<file path="src/rtl/ram_access_arbiter.sv">
// ram_access_arbiter: shares one single-port synchronous RAM between two
// requesters (A and B) with round-robin arbitration, one access per cycle.
// After reset the RAM is optionally cleared to INIT_VAL before any request
// is accepted. Read data comes back the cycle after the accept, straight
// from the RAM's registered output.
module ram_access_arbiter #(
  parameter int                ADDR_W   = 4,
  parameter int                DATA_W   = 4,
  parameter int                INIT_EN  = 1,
  parameter logic [DATA_W-1:0] INIT_VAL = '0
) (
  input  logic              clk,
  input  logic              rst,
  // requester A
  input  logic              a_valid,
  output logic              a_ready,
  input  logic              a_we,
  input  logic [ADDR_W-1:0] a_addr,
  input  logic [DATA_W-1:0] a_wdata,
  output logic              a_rsp_valid,
  output logic [DATA_W-1:0] a_rdata,
  // requester B
  input  logic              b_valid,
  output logic              b_ready,
  input  logic              b_we,
  input  logic [ADDR_W-1:0] b_addr,
  input  logic [DATA_W-1:0] b_wdata,
  output logic              b_rsp_valid,
  output logic [DATA_W-1:0] b_rdata,
  // RAM side
  output logic              ram_we,
  output logic              ram_re,
  output logic [ADDR_W-1:0] ram_addr,
  output logic [DATA_W-1:0] ram_din,
  input  logic [DATA_W-1:0] ram_dout,
  output logic              init_done
);

  typedef enum logic {
    S_INIT,
    S_RUN
  } state_t;

  localparam state_t RESET_STATE = (INIT_EN != 0) ? S_INIT : S_RUN;

  state_t            state, state_nx;
  logic [ADDR_W-1:0] init_cnt, init_cnt_nx;
  logic              last_b, last_b_nx;   // 1 = B holds the most recent grant
  logic              grant_a, grant_b;

  logic              ram_we_c, ram_re_c;
  logic [ADDR_W-1:0] ram_addr_c;
  logic [DATA_W-1:0] ram_din_c;

  // Response bookkeeping for the access accepted in the previous cycle.
  logic              a_pend, b_pend;
  logic              a_pend_rd, b_pend_rd;
  logic [DATA_W-1:0] a_hold, b_hold;
  logic [DATA_W-1:0] a_rsp_data, b_rsp_data;

  assign a_rsp_data = a_pend_rd ? ram_dout : '0;
  assign b_rsp_data = b_pend_rd ? ram_dout : '0;

  // State register, clear counter, grant history and response pipeline.
  always_ff @(posedge clk) begin
    // NOTE: every sequential assignment is non-blocking so all registers
    // update from the same pre-edge values, independent of statement order.
    if (rst) begin
      state     <= RESET_STATE;
      init_cnt  <= '0;
      last_b    <= 1'b1;
      a_pend    <= 1'b0;
      b_pend    <= 1'b0;
      a_pend_rd <= 1'b0;
      b_pend_rd <= 1'b0;
      a_hold    <= '0;
      b_hold    <= '0;
    end else begin
      state     <= state_nx;
      init_cnt  <= init_cnt_nx;
      last_b    <= last_b_nx;
      a_pend    <= grant_a;
      b_pend    <= grant_b;
      a_pend_rd <= grant_a & ~a_we;
      b_pend_rd <= grant_b & ~b_we;
      if (a_pend) a_hold <= a_rsp_data;
      if (b_pend) b_hold <= b_rsp_data;
    end
  end

  // Next-state, round-robin grant and RAM command selection.
  always_comb begin
    // NOTE: every signal gets a default first, so no path through the case
    // leaves one unassigned and no latch is inferred.
    state_nx    = state;
    init_cnt_nx = init_cnt;
    last_b_nx   = last_b;
    grant_a     = 1'b0;
    grant_b     = 1'b0;
    ram_we_c    = 1'b0;
    ram_re_c    = 1'b0;
    ram_addr_c  = '0;
    ram_din_c   = '0;
    case (state)
      S_INIT: begin
        ram_we_c    = 1'b1;
        ram_addr_c  = init_cnt;
        ram_din_c   = INIT_VAL;
        init_cnt_nx = init_cnt + ADDR_W'(1);
        if (init_cnt == '1) state_nx = S_RUN;
      end
      S_RUN: begin
        // A wins unless B is also asking and A was served last.
        grant_a = a_valid & (~b_valid | last_b);
        grant_b = b_valid & ~grant_a;
        if (grant_a) begin
          ram_we_c   = a_we;
          ram_re_c   = ~a_we;
          ram_addr_c = a_addr;
          ram_din_c  = a_wdata;
          last_b_nx  = 1'b0;
        end else if (grant_b) begin
          ram_we_c   = b_we;
          ram_re_c   = ~b_we;
          ram_addr_c = b_addr;
          ram_din_c  = b_wdata;
          last_b_nx  = 1'b1;
        end
      end
      default: state_nx = RESET_STATE;
    endcase
  end

  // Reset forces every output low in the same cycle, including a response
  // that was already registered when reset arrived.
  assign a_ready     = ~rst & grant_a;
  assign b_ready     = ~rst & grant_b;
  assign ram_we      = ~rst & ram_we_c;
  assign ram_re      = ~rst & ram_re_c;
  assign ram_addr    = rst ? '0 : ram_addr_c;
  assign ram_din     = rst ? '0 : ram_din_c;
  assign a_rsp_valid = ~rst & a_pend;
  assign b_rsp_valid = ~rst & b_pend;
  assign a_rdata     = rst ? '0 : (a_pend ? a_rsp_data : a_hold);
  assign b_rdata     = rst ? '0 : (b_pend ? b_rsp_data : b_hold);
  assign init_done   = ~rst & (state == S_RUN);

endmodule

</file>
<file path="config.mk">
export PLATFORM = asap7
export DESIGN_NAME = ram_access_arbiter
export DESIGN_NICKNAME = d
export VERILOG_FILES = /design/src/rtl/ram_access_arbiter.sv
export SDC_FILE = /design/constraint.sdc
export NUM_CORES = 1
export LEC_CHECK = 0
export BUFFER_PORTS_ARGS = -buffer_cell BUFx2_ASAP7_75t_R
export CAP_MARGIN = 25
export CELL_PAD_IN_SITES_DETAIL_PLACEMENT = 0
export CELL_PAD_IN_SITES_GLOBAL_PLACEMENT = 1
export CORE_AREA = 1 1 7.4 7.6
export CORNER = WC
export CTS_CLUSTER_SIZE = 30
export DETAILED_ROUTE_END_ITERATION = 12
export DIE_AREA = 0 0 8.4 8.6
export GPL_TIMING_DRIVEN = 0
export PLACE_DENSITY_LB_ADDON = 0.15
export SYNTH_ARGS = -nofsm -noshare
export SYNTH_HDL_FRONTEND = slang
export SYNTH_SLANG_ARGS = --single-unit
</file>
<file path="constraint.sdc">
# times in ps, capacitances in fF
create_clock -name clk -period 340 [get_ports clk]
set_input_delay 0 -clock clk [delete_from_list [all_inputs] [get_ports clk]]
set_output_delay 0 -clock clk [all_outputs]
set_load 1 [all_outputs]
</file>
Word level (Yosys, flattened, before mapping)
Index checks and enable logic that the tools add are counted.
Storage, ports and cells
  flip-flop bits (word level): 18
  output and inout port bits: 23
Operators by class
  equality and inequality tests: 1
  reduce and logical (&&, ||, !) cells: 2
  add/sub/neg operators: 1
  bitwise logic cells: 18
  muxes and demuxes: 26
Operators by type and width (number)
  4-bit two-way mux: 12
  4-bit one-hot mux with 2 select lines: 2
  1-bit AND: 11
  1-bit two-way mux: 11
  1-bit inverter: 6
  4-bit by 1-bit adder with 4-bit output (second input constant): 1
  4-bit == test (second input constant): 1
  1-bit one-hot mux with 2 select lines: 1
  2-bit AND reduction: 1
  2-bit nonzero test: 1
  1-bit bitwise OR: 1

Depth between registers and ports, before layout
Gate-level depths: netlist of run 1.
  word-level depth: 9
  depth in mapped cells: 4
  depth with buffers taken out: 3

Least setup slack after synthesis of run 1
No wires, ideal clock.
  kind: register to register
  from: register last_b
  to: register a_pend_rd
  required time: 311.8 ps
  arrival: 261.4 ps
  path buffers: 1
  cell stages (with the launch flop): 5
  path slack: 50.5 ps
  path through: DFFHQNx1 > NAND2x1 > AND3x1 > BUFx2 > AND2x2
On the way
  cells in the longest elaborated chain, start to end: 4
RTL lines
  start: declaration: RTL line 48  | logic last_b, last_b_nx;
  start signal: assignment: RTL line 81  | last_b <= last_b_nx;
  1-bit bitwise OR: RTL line 114  | grant_a = a_valid & (~b_valid | last_b);
  1-bit AND: RTL line 114
  1-bit two-way mux: RTL line 104  | case (state)
  1-bit AND: RTL line 84  | a_pend_rd <= grant_a & ~a_we;
  end signal: assignment: RTL line 84
  end: declaration: RTL line 57  | logic a_pend_rd, b_pend_rd;
No other way between the ends.
A chain may end at the register's enable or synchronous reset.

Worst setup path in the final report of run 1
  from: register state
  to: output ram_addr[0]
On the way
  cells in the longest elaborated chain, start to end: 3
RTL lines
  start: declaration: RTL line 46  | state_t state, state_nx;
  start signal: assignment: RTL line 79  | state <= state_nx;
  1-bit inverter
  4-bit one-hot mux with 2 select lines *: RTL line 104
  4-bit two-way mux *: RTL line 140  | assign ram_addr = rst ? '0 : ram_addr_c;
  end: declaration: RTL line 33  | output logic [ADDR_W-1:0] ram_addr,
Every way passes the cells marked *; elsewhere a longest branch is shown, timed or not.

==> impl_metrics.env, run 1 <==
export IMPL_dpl_cell_count=206
export IMPL_synthesis_area_um2=13.6
export IMPL_synth_cell_types=20
export IMPL_avgSynthCellArea_um2=0.124
export IMPL_hp_class="primary input to flip-flop"
export IMPL_core_region_area_um2=41.3
export IMPL_hold_violations=0
export IMPL_async_flop_share_pct=0
export IMPL_finalNetCount=210
export IMPL_synth_top_area_share_pct=38.5
export IMPL_clk_latency_ps=67
export IMPL_powerDensity_nw_per_um2=4130
export IMPL_violations="negative setup slack"
export IMPL_synth_top_area_cell="DFFHQNx1"
export IMPL_setup_slack_ps=-26.7
export IMPL_drtIter0Drc=14
export IMPL_antenna_cells=0
export IMPL_grt_pass1_wl_um=543
export IMPL_synth_seq_cells=18
export IMPL_synth_fp_nets=136
export IMPL_route_vias_total=1235
export IMPL_fmax_mhz=2730
export IMPL_p_leak_nw=304
export IMPL_gr_total_overflow=0
export IMPL_avgRoutedWirePerCell_um=1.49
export IMPL_seq_area_frac_synth_pct=38.5
export IMPL_first_pass_iters=2
export IMPL_fin_cells=230
export IMPL_dieWidth_um=8.40
export IMPL_path_max_fanout=10
export IMPL_die_area_um2=72.2
export IMPL_die_h_um=8.60
export IMPL_synth_common_cells="INVx1 (20), DFFHQNx1 (18), AND2x2 (9), AO22x1 (9), AOI21x1 (7)"
export IMPL_routed_wl_um=343
export IMPL_numCtsBuffers=3
export IMPL_peakVddDrop_v=0.00125
export IMPL_maxCapViolations=0
export IMPL_finClkSkew_ps=5.38
export IMPL_start_kind="flip-flop"
export IMPL_syn_inst=110
export IMPL_slew_violations=0
export IMPL_tns_ps=-200
export IMPL_multi_input_area_um2=7.06
export IMPL_cts_sinks=18
export IMPL_status="finished with violations"
export IMPL_cts_root_buf="BUFx2"
export IMPL_drc_errors=0
export IMPL_cp_arrival_ps=367
export IMPL_drive_gt1_share_pct=55.5
export IMPL_yosys_warnings=1
export IMPL_rsz0062_at_grt="true"
export IMPL_start_util_pct=33.0
export IMPL_rows=24
export IMPL_io_pins=49
export IMPL_critical_path_required_ps=340
export IMPL_ys_flop_type="DFFHQNx1"
export IMPL_via_per_inst=5.37
export IMPL_gp_congestion=0.489
export IMPL_total_power_mw=0.0853
export IMPL_synthTopCellsByArea="DFFHQNx1 (39%), AO22x1 (8.7%), INVx1 (6.4%), AOI21x1 (6.0%), AND2x2 (5.8%)"
export IMPL_area_growth_pct=51.7
export IMPL_crit_type="flip-flop to output pin"
export IMPL_clk_pin_slew_ps=48
export IMPL_nFillCells=257
export IMPL_grt_pass1_vias=1255
export IMPL_clk_path_buf_depth=2
export IMPL_finalCritPeriodShare_pct=108
export IMPL_regArea_um2=5.25
export IMPL_cts_tree="built"
export IMPL_fin_hold_ws_ps=8.53
export IMPL_endpoint_kind="output pin"
export IMPL_final_antenna_net_count=0
export IMPL_grt_max_degree=11
export IMPL_timing_slew_headroom_pct=70.8
export IMPL_worstMarginPinSlew_ps=93.4
export IMPL_setup_viol=11
export IMPL_io_buffers=48
export IMPL_hpwl_um=252
export IMPL_h_tree_depth=1
export IMPL_grtUsageTotal_pct=6.03
export IMPL_fin_crit_ps=367
export IMPL_yosys_cell_count_top_type="INVx1"
export IMPL_dp_slack_ps=23.9
## report_power, final
group          switching (mW)  internal, mW
combinational         0.00514       0.00729
sequential           0.000844        0.0497
clock                  0.0149       0.00716
## sequential cells by signal, summed over array words and instances (netlist names)
name       count
init_cnt       4
a_hold         4
a_pend_rd      1
last_b         1
b_pend_rd      1
state          1
b_hold         4
a_pend         1
b_pend         1
## worst max-delay path: stages, from the launching register on
cell and delay, ps:
DFFHQNx1 103, BUFx3 52, AO21x1 37, OA211x2 48
BUFx2 30, BUFx2 29
## final timing paths
check,cells past startpoint,slack (ps),start,to
worst max-delay path,5,-27,state,ram_addr[0]
worst min-delay path,5,9,ram_dout[3],b_hold[3]
worst max register to register,6,19,last_b,a_pend_rd
worst min register to register,3,97,b_hold[3],b_hold[3]
## layout make-up
type,count,area share [%]
multi-input cells,66,34.1
repair buffers,69,26.2
flip-flops and latches,18,25.4
well taps,48,6.77
inverters,20,4.23
plain buffers,6,2.26
clock buffers,3,1.06
## cells in the final DEF (no fill, tap or decap), drive strengths merged, types with 2 or more instances in the layout
cell type  synthesis  final
DFFHQN            18     18
AND2               9      9
OR4                2      2
INV               20     20
AOI21              7      7
AO21               4      4
NOR2               6      6
AO222              3      3
NAND2              6      6
AND3               4      4
BUF                7     78
OA211              5      6
OA21               2      2
AO22               9      9
OR3                5      5
## stage by stage
stage | util (%) | area [µm²]
after floorplan | - | 13.6
after global placement | 44.9 | 18.5
after detailed placement | 44.9 | 18.5
after CTS | 49.3 | 20.4
after global routing | 50.1 | 20.7
final | 50.1 | 20.7
## kinds of logic (layout without fill, tap and decap cells)
family | Yosys count | after routing | share of synthesized area (%)
buffers and inverters | 27 | 98 | 10.7
AO/OA/AOI/OAI | 31 | 32 | 28.1
flip-flops | 18 | 18 | 38.5
AND/OR/NAND/NOR | 34 | 34 | 22.7
## what timing repair did
item                       CTS  global route
setup buffers                5             2
gates resized for setup     15             5
gates cloned                 2             0
pin swaps                    5             3
setup endpoints to repair   10            10
hold buffers                12             1
hold endpoints to repair    13             1
## per-layer routing
metal	wire (µm)	share of wire [%]	global-route usage, %	up-vias
M6	0	0	0	0
M4	24	7.0	3.08	38
M2	121	35	10.5	614
M1	-	-	-	521
M5	28	8.2	3.33	0
M7	0	0	0	-
M3	169	49	12.5	62
(Power assumes the default switching activity.)
==> inputs of run 2 (changes only) <==
--- a/config.mk
+++ b/config.mk
@@ -9,11 +9,11 @@
 export CAP_MARGIN = 25
 export CELL_PAD_IN_SITES_DETAIL_PLACEMENT = 0
 export CELL_PAD_IN_SITES_GLOBAL_PLACEMENT = 1
-export CORE_AREA = 1 1 7.4 7.6
+export CORE_AREA = 1.5 1.5 7.9 8.1
 export CORNER = WC
 export CTS_CLUSTER_SIZE = 30
 export DETAILED_ROUTE_END_ITERATION = 12
-export DIE_AREA = 0 0 8.4 8.6
+export DIE_AREA = 0 0 9.4 9.6
 export GPL_TIMING_DRIVEN = 0
 export PLACE_DENSITY_LB_ADDON = 0.15
 export SYNTH_ARGS = -nofsm -noshare
==> impl_metrics.env, run 2 (synthesis results as in run 1) <==
export IMPL_finClkSkew_ps=6.04
export IMPL_first_pass_iters=2
export IMPL_power_frac_clock_pct=30.1
export IMPL_final_antenna_net_count=0
export IMPL_cts_sinks=18
export IMPL_via_per_inst=5.34
export IMPL_finalNetCount=207
export IMPL_die_h_um=9.60
export IMPL_grt_max_degree=11
export IMPL_powerDensity_nw_per_um2=4420
export IMPL_start_util_pct=33.0
export IMPL_die_area_um2=90.2
export IMPL_status="finished with violations"
export IMPL_final_common_cell="BUFx2"
export IMPL_peakVddDrop_v=0.00143
export IMPL_grt_pass1_vias=1239
export IMPL_drive_gt1_share_pct=55.0
export IMPL_slew_violations=0
export IMPL_hold_violations=0
export IMPL_p_leak_nw=285
export IMPL_maxCapViolations=0
export IMPL_setup_slack_ps=-25.8
export IMPL_grt_pass1_wl_um=548
export IMPL_combPwrFrac_pct=13.9
export IMPL_seqPwrFrac_pct=56.0
export IMPL_worstMarginPinSlew_ps=94.0
export IMPL_switchingPower_mw=0.0217
export IMPL_clk_latency_ps=68
export IMPL_finalCritPeriodShare_pct=108
export IMPL_gr_total_overflow=0
export IMPL_total_power_mw=0.0902
export IMPL_drt_m2_wl_um=116
export IMPL_fin_cells=228
export IMPL_final_cell_mix="BUFx2 (64), INVx1 (20), DFFHQNx1 (18), BUFx3 (10)"
export IMPL_violations="negative setup slack"
export IMPL_top_regs="a_hold: 4 flops, b_hold: 4 flops, init_cnt: 4 flops"
export IMPL_numCtsBuffers=3
export IMPL_drc_errors=0
export IMPL_area_growth_pct=49.5
export IMPL_rsz0062_at_grt="true"
export IMPL_endpoint_kind="output pin"
export IMPL_clk_path_buf_depth=2
export IMPL_critical_path_required_ps=340
export IMPL_gp_congestion=0.490
export IMPL_cp_arrival_ps=366
export IMPL_setup_viol=10
export IMPL_dpl_cell_count=206
export IMPL_path_max_fanout=5
export IMPL_wl_m4_um=25
export IMPL_timing_slew_headroom_pct=70.6
export IMPL_p_int_mw=0.0681
export IMPL_avgRoutedWirePerCell_um=1.58
export IMPL_start_kind="flip-flop"
export IMPL_h_tree_depth=1
export IMPL_wl_m3_um=179
export IMPL_fin_crit_ps=366
export IMPL_crit_type="flip-flop to output pin"
export IMPL_hp_class="primary input to flip-flop"
export IMPL_cts_root_buf="BUFx2"
export IMPL_cts_tree="built"
export IMPL_dieWidth_um=9.40
export IMPL_io_buffers=48
export IMPL_core_region_area_um2=41.3
export IMPL_routed_wl_um=360
export IMPL_antenna_cells=0
export IMPL_grtUsageTotal_pct=4.93
export IMPL_hpwl_um=277
export IMPL_fmax_mhz=2730
export IMPL_switching_share_pct=24.1
export IMPL_drtIter0Drc=8
export IMPL_rows=24
export IMPL_route_vias_total=1218
export IMPL_io_pins=49
export IMPL_clk_pin_slew_ps=51
==> run 2: cell count changes in the layout (fill, tap and decap cells not counted) <==
cell / previous run / this run
AO22x1: 8 / 9
BUFx2: 62 / 64
AO22x2: 1 / 0
BUFx4f: 0 / 1
BUFx6f: 3 / 1
BUFx3: 13 / 10
AND3x1: 4 / 3
AND3x2: 0 / 1
==> run 2: power by group through the flow <==
stage          clock (mW)  combinational [mW]  sequential, mW
2_1_floorplan           0             0.00482          0.0526
3_3_place_gp            0              0.0105          0.0527
3_5_place_dp            0              0.0106          0.0527
4_1_cts            0.0280              0.0127          0.0505
5_1_grt            0.0289              0.0132          0.0506
6_report           0.0271              0.0125          0.0505
==> run 2: worst paths after layout <==
kind | start | end | slack, ps | cells past startpoint
hold reg to reg | b_hold[3] | b_hold[3] | 96 | 3
hold / removal | ram_dout[3] | b_hold[3] | 7 | 5
setup / recovery | state | ram_addr[2] | -26 | 4
setup reg to reg | state | init_cnt[2] | 59 | 4
==> run 2: layout make-up <==
cell class	count	area, µm²
buffer	4	0.306
inverter	20	0.875
clock buffer	4	0.335
timing repair buffer	68	5.16
fill	254	20.9
tap	48	1.40
multi-input combinational	66	7.06
sequential	18	5.25
==> run 2: timing repair <==
action	CTS	global route
pin swaps	8	2
setup endpoints to repair	10	12
endpoints found under the hold margin	14	0
gates cloned	1	0
setup buffers	6	2
resized for setup	11	0
hold buffers	12	0
==> run 2: worst max-delay path, stage by stage, from the launching register on <==
cell      delay [ps]
DFFHQNx1         102
NOR2x2            29
OA211x2           68
AO222x2           68
BUFx3             30
==> run 2: metal layers <==
| layer | share of wire (%) | up-vias | global-route usage [%] |
|---|---|---|---|
| M3 | 50 | 68 | 11.1 |
| M7 | 0 | - | 0 |
| M4 | 6.9 | 36 | 2.59 |
| M6 | 0 | 0 | 0 |
| M1 | - | 516 | - |
| M2 | 32 | 598 | 7.83 |
| M5 | 11 | 0 | 2.50 |
==> run 2: through the flow <==
step / worst slack [ps] / hold WS [ps] / util [%] / setup TNS (ps) / instance area (µm²)
5_1_grt: -39.2 / 5.57 / 49.4 / -287 / 20.4
4_1_cts: -31.8 / 5.19 / 49.0 / -194 / 20.2
6_report: -25.8 / 6.92 / 49.4 / -161 / 20.4
3_5_place_dp: 20.6 / 45.4 / 44.9 / 0 / 18.5
2_1_floorplan: 50.5 / 2.86 / - / 0 / 13.6
3_3_place_gp: 26.9 / 44.0 / 44.9 / 0 / 18.5
==> inputs of run 3 (changes only) <==
--- a/config.mk
+++ b/config.mk
@@ -9,11 +9,11 @@
 export CAP_MARGIN = 25
 export CELL_PAD_IN_SITES_DETAIL_PLACEMENT = 0
 export CELL_PAD_IN_SITES_GLOBAL_PLACEMENT = 1
-export CORE_AREA = 1.5 1.5 7.9 8.1
+export CORE_AREA = 1.5 1.5 8.4 8.6
 export CORNER = WC
 export CTS_CLUSTER_SIZE = 30
 export DETAILED_ROUTE_END_ITERATION = 12
-export DIE_AREA = 0 0 9.4 9.6
+export DIE_AREA = 0 0 9.9 10.1
 export GPL_TIMING_DRIVEN = 0
 export PLACE_DENSITY_LB_ADDON = 0.15
 export SYNTH_ARGS = -nofsm -noshare
==> impl_metrics.env, run 3 (synthesis results as in run 1) <==
export IMPL_dp_slack_ps=22.4
export IMPL_finalCritPeriodShare_pct=107
export IMPL_cp_arrival_ps=365
export IMPL_seqPwrFrac_pct=56.2
export IMPL_setup_viol=9
export IMPL_cts_sinks=18
export IMPL_path_max_fanout=5
export IMPL_worstMarginPinSlew_ps=93.8
export IMPL_peakVddDrop_v=0.00129
export IMPL_rsz0062_at_grt="true"
export IMPL_top_regs="a_hold: 4 flops, b_hold: 4 flops, init_cnt: 4 flops"
export IMPL_status="finished with violations"
export IMPL_max_stage_delay_ps=101
export IMPL_final_core_util_pct=45.4
export IMPL_total_power_mw=0.0900
export IMPL_cts_tree="built"
export IMPL_dieWidth_um=9.90
export IMPL_clk_latency_ps=67
export IMPL_finalNetCount=211
export IMPL_rows=25
export IMPL_routed_wl_um=372
export IMPL_first_pass_iters=2
export IMPL_tns_ps=-125
export IMPL_route_vias_total=1251
export IMPL_fmax_mhz=2740
export IMPL_avgRoutedWirePerCell_um=1.59
export IMPL_gr_total_overflow=0
export IMPL_violations="negative setup slack"
export IMPL_die_area_um2=100
export IMPL_critPathBufInv=1
export IMPL_drc_errors=0
export IMPL_grt_pass1_wl_um=558
export IMPL_hold_violations=0
export IMPL_gp_congestion=0.491
export IMPL_io_pins=49
export IMPL_die_h_um=10.1
export IMPL_combPwrFrac_pct=14.0
export IMPL_hp_class="primary input to flip-flop"
export IMPL_critical_path_required_ps=340
export IMPL_reg2reg_from="last_b"
export IMPL_final_common_cell="BUFx2"
export IMPL_clk_path_buf_depth=2
export IMPL_final_antenna_net_count=0
export IMPL_switching_share_pct=23.9
export IMPL_path_delay_family="compound AO/OA/AOI/OAI gates"
export IMPL_nFillCells=282
export IMPL_fin_area_um2=21.0
export IMPL_p_leak_nw=313
export IMPL_crit_type="flip-flop to output pin"
export IMPL_p_int_mw=0.0682
export IMPL_io_buffers=48
export IMPL_min_from="ram_dout[3]"
export IMPL_power_frac_clock_pct=29.9
export IMPL_path_cells="NOR2x2 > OA211x2 > AO222x2 > BUFx3"
export IMPL_maxCapViolations=0
export IMPL_area_growth_pct=54.1
export IMPL_drtIter0Drc=9
export IMPL_start_util_pct=29.4
export IMPL_timing_slew_headroom_pct=70.7
export IMPL_powerDensity_nw_per_um2=4280
export IMPL_grtUsageTotal_pct=4.45
export IMPL_hpwl_um=278
export IMPL_endpoint_kind="output pin"
export IMPL_critPathSlowestCell="DFFHQNx1"
export IMPL_antenna_cells=0
export IMPL_fin_crit_ps=365
export IMPL_finClkSkew_ps=4.91
export IMPL_startpoint="state"
export IMPL_numCtsBuffers=3
export IMPL_clk_pin_slew_ps=50
export IMPL_core_region_area_um2=46.3
export IMPL_start_kind="flip-flop"
export IMPL_place_area_um2=18.6
export IMPL_grt_max_degree=11
export IMPL_switchingPower_mw=0.0215
export IMPL_grt_pass1_vias=1249
export IMPL_setup_slack_ps=-24.8
export IMPL_drive_gt1_share_pct=57.6
export IMPL_h_tree_depth=1
export IMPL_final_cell_mix="BUFx2 (60), INVx1 (20), DFFHQNx1 (18), BUFx3 (16), AND2x2 (9)"
export IMPL_cts_root_buf="BUFx2"
export IMPL_via_per_inst=5.35
export IMPL_slew_violations=0
-- run 3: changes by cell type in the layout (fill, tap and decap cells not counted), sizes merged --
cell	previous run	this run
BUF	76	80
-- run 3: cell type report --
type	instances	area (µm²)	share of cell area, %
Buffer	5	0.452	2.15
Clock buffer	4	0.335	1.60
Inverter	20	0.875	4.16
Multi-Input combinational cell	66	7.10	33.8
Sequential cell	18	5.25	25.0
Tap cell	50	1.46	6.94
Timing Repair Buffer	71	5.54	26.4
-- run 3: power groups by stage --
stage / Sequential (mW) / Combinational (mW) / Clock, mW
2_1_floorplan: 0.0526 / 0.00482 / 0
3_3_place_gp: 0.0527 / 0.0105 / 0
3_5_place_dp: 0.0527 / 0.0106 / 0
4_1_cts: 0.0505 / 0.0127 / 0.0279
5_1_grt: 0.0506 / 0.0133 / 0.0290
6_report: 0.0506 / 0.0126 / 0.0269
-- run 3: through the flow --
stage          hold WS [ps]  cells
5_1_grt                1.21    234
3_5_place_dp           44.9    208
4_1_cts                4.20    229
3_3_place_gp           44.4    208
2_1_floorplan          2.86    110
6_report               6.17    234
-- run 3: path summary, 6_finish.rpt --
kind / to / slack (ps) / depth (start not counted)
min reg2reg: b_hold[2] / 97 / 3
min: b_hold[3] / 6 / 5
max: ram_addr[2] / -25 / 4
max reg2reg: a_pend_rd / 46 / 5
-- run 3: worst reg2reg max path, delay by kind of cell, from the launching register on --
family | cells | stage delay (ps)
DFF | 1 | 98
and+or+nand+nor | 3 | 121
buffers and inverters | 2 | 57
-- run 3: repair_timing --
action / 4_1_cts / 5_1_grt
cloned: 1 / 1
setup buffers: 4 / 6
resized for setup: 9 / 15
hold buffers: 13 / 0
pin swaps: 6 / 3
endpoints found under the setup margin: 10 / 11
endpoints found under the hold margin: 13 / 0
-- run 3: routing by layer --
| metal | vias to the layer above | share of wire [%] | wire, µm | global-route usage (%) |
|---|---|---|---|---|
| M4 | 37 | 5.9 | 22 | 2.10 |
| M2 | 627 | 35 | 129 | 7.68 |
| M3 | 63 | 49 | 181 | 9.44 |
| M7 | - | 0 | 0 | 0 |
| M1 | 524 | - | - | - |
| M6 | 0 | 0 | 0 | 0 |
| M5 | 0 | 10 | 38 | 2.51 |
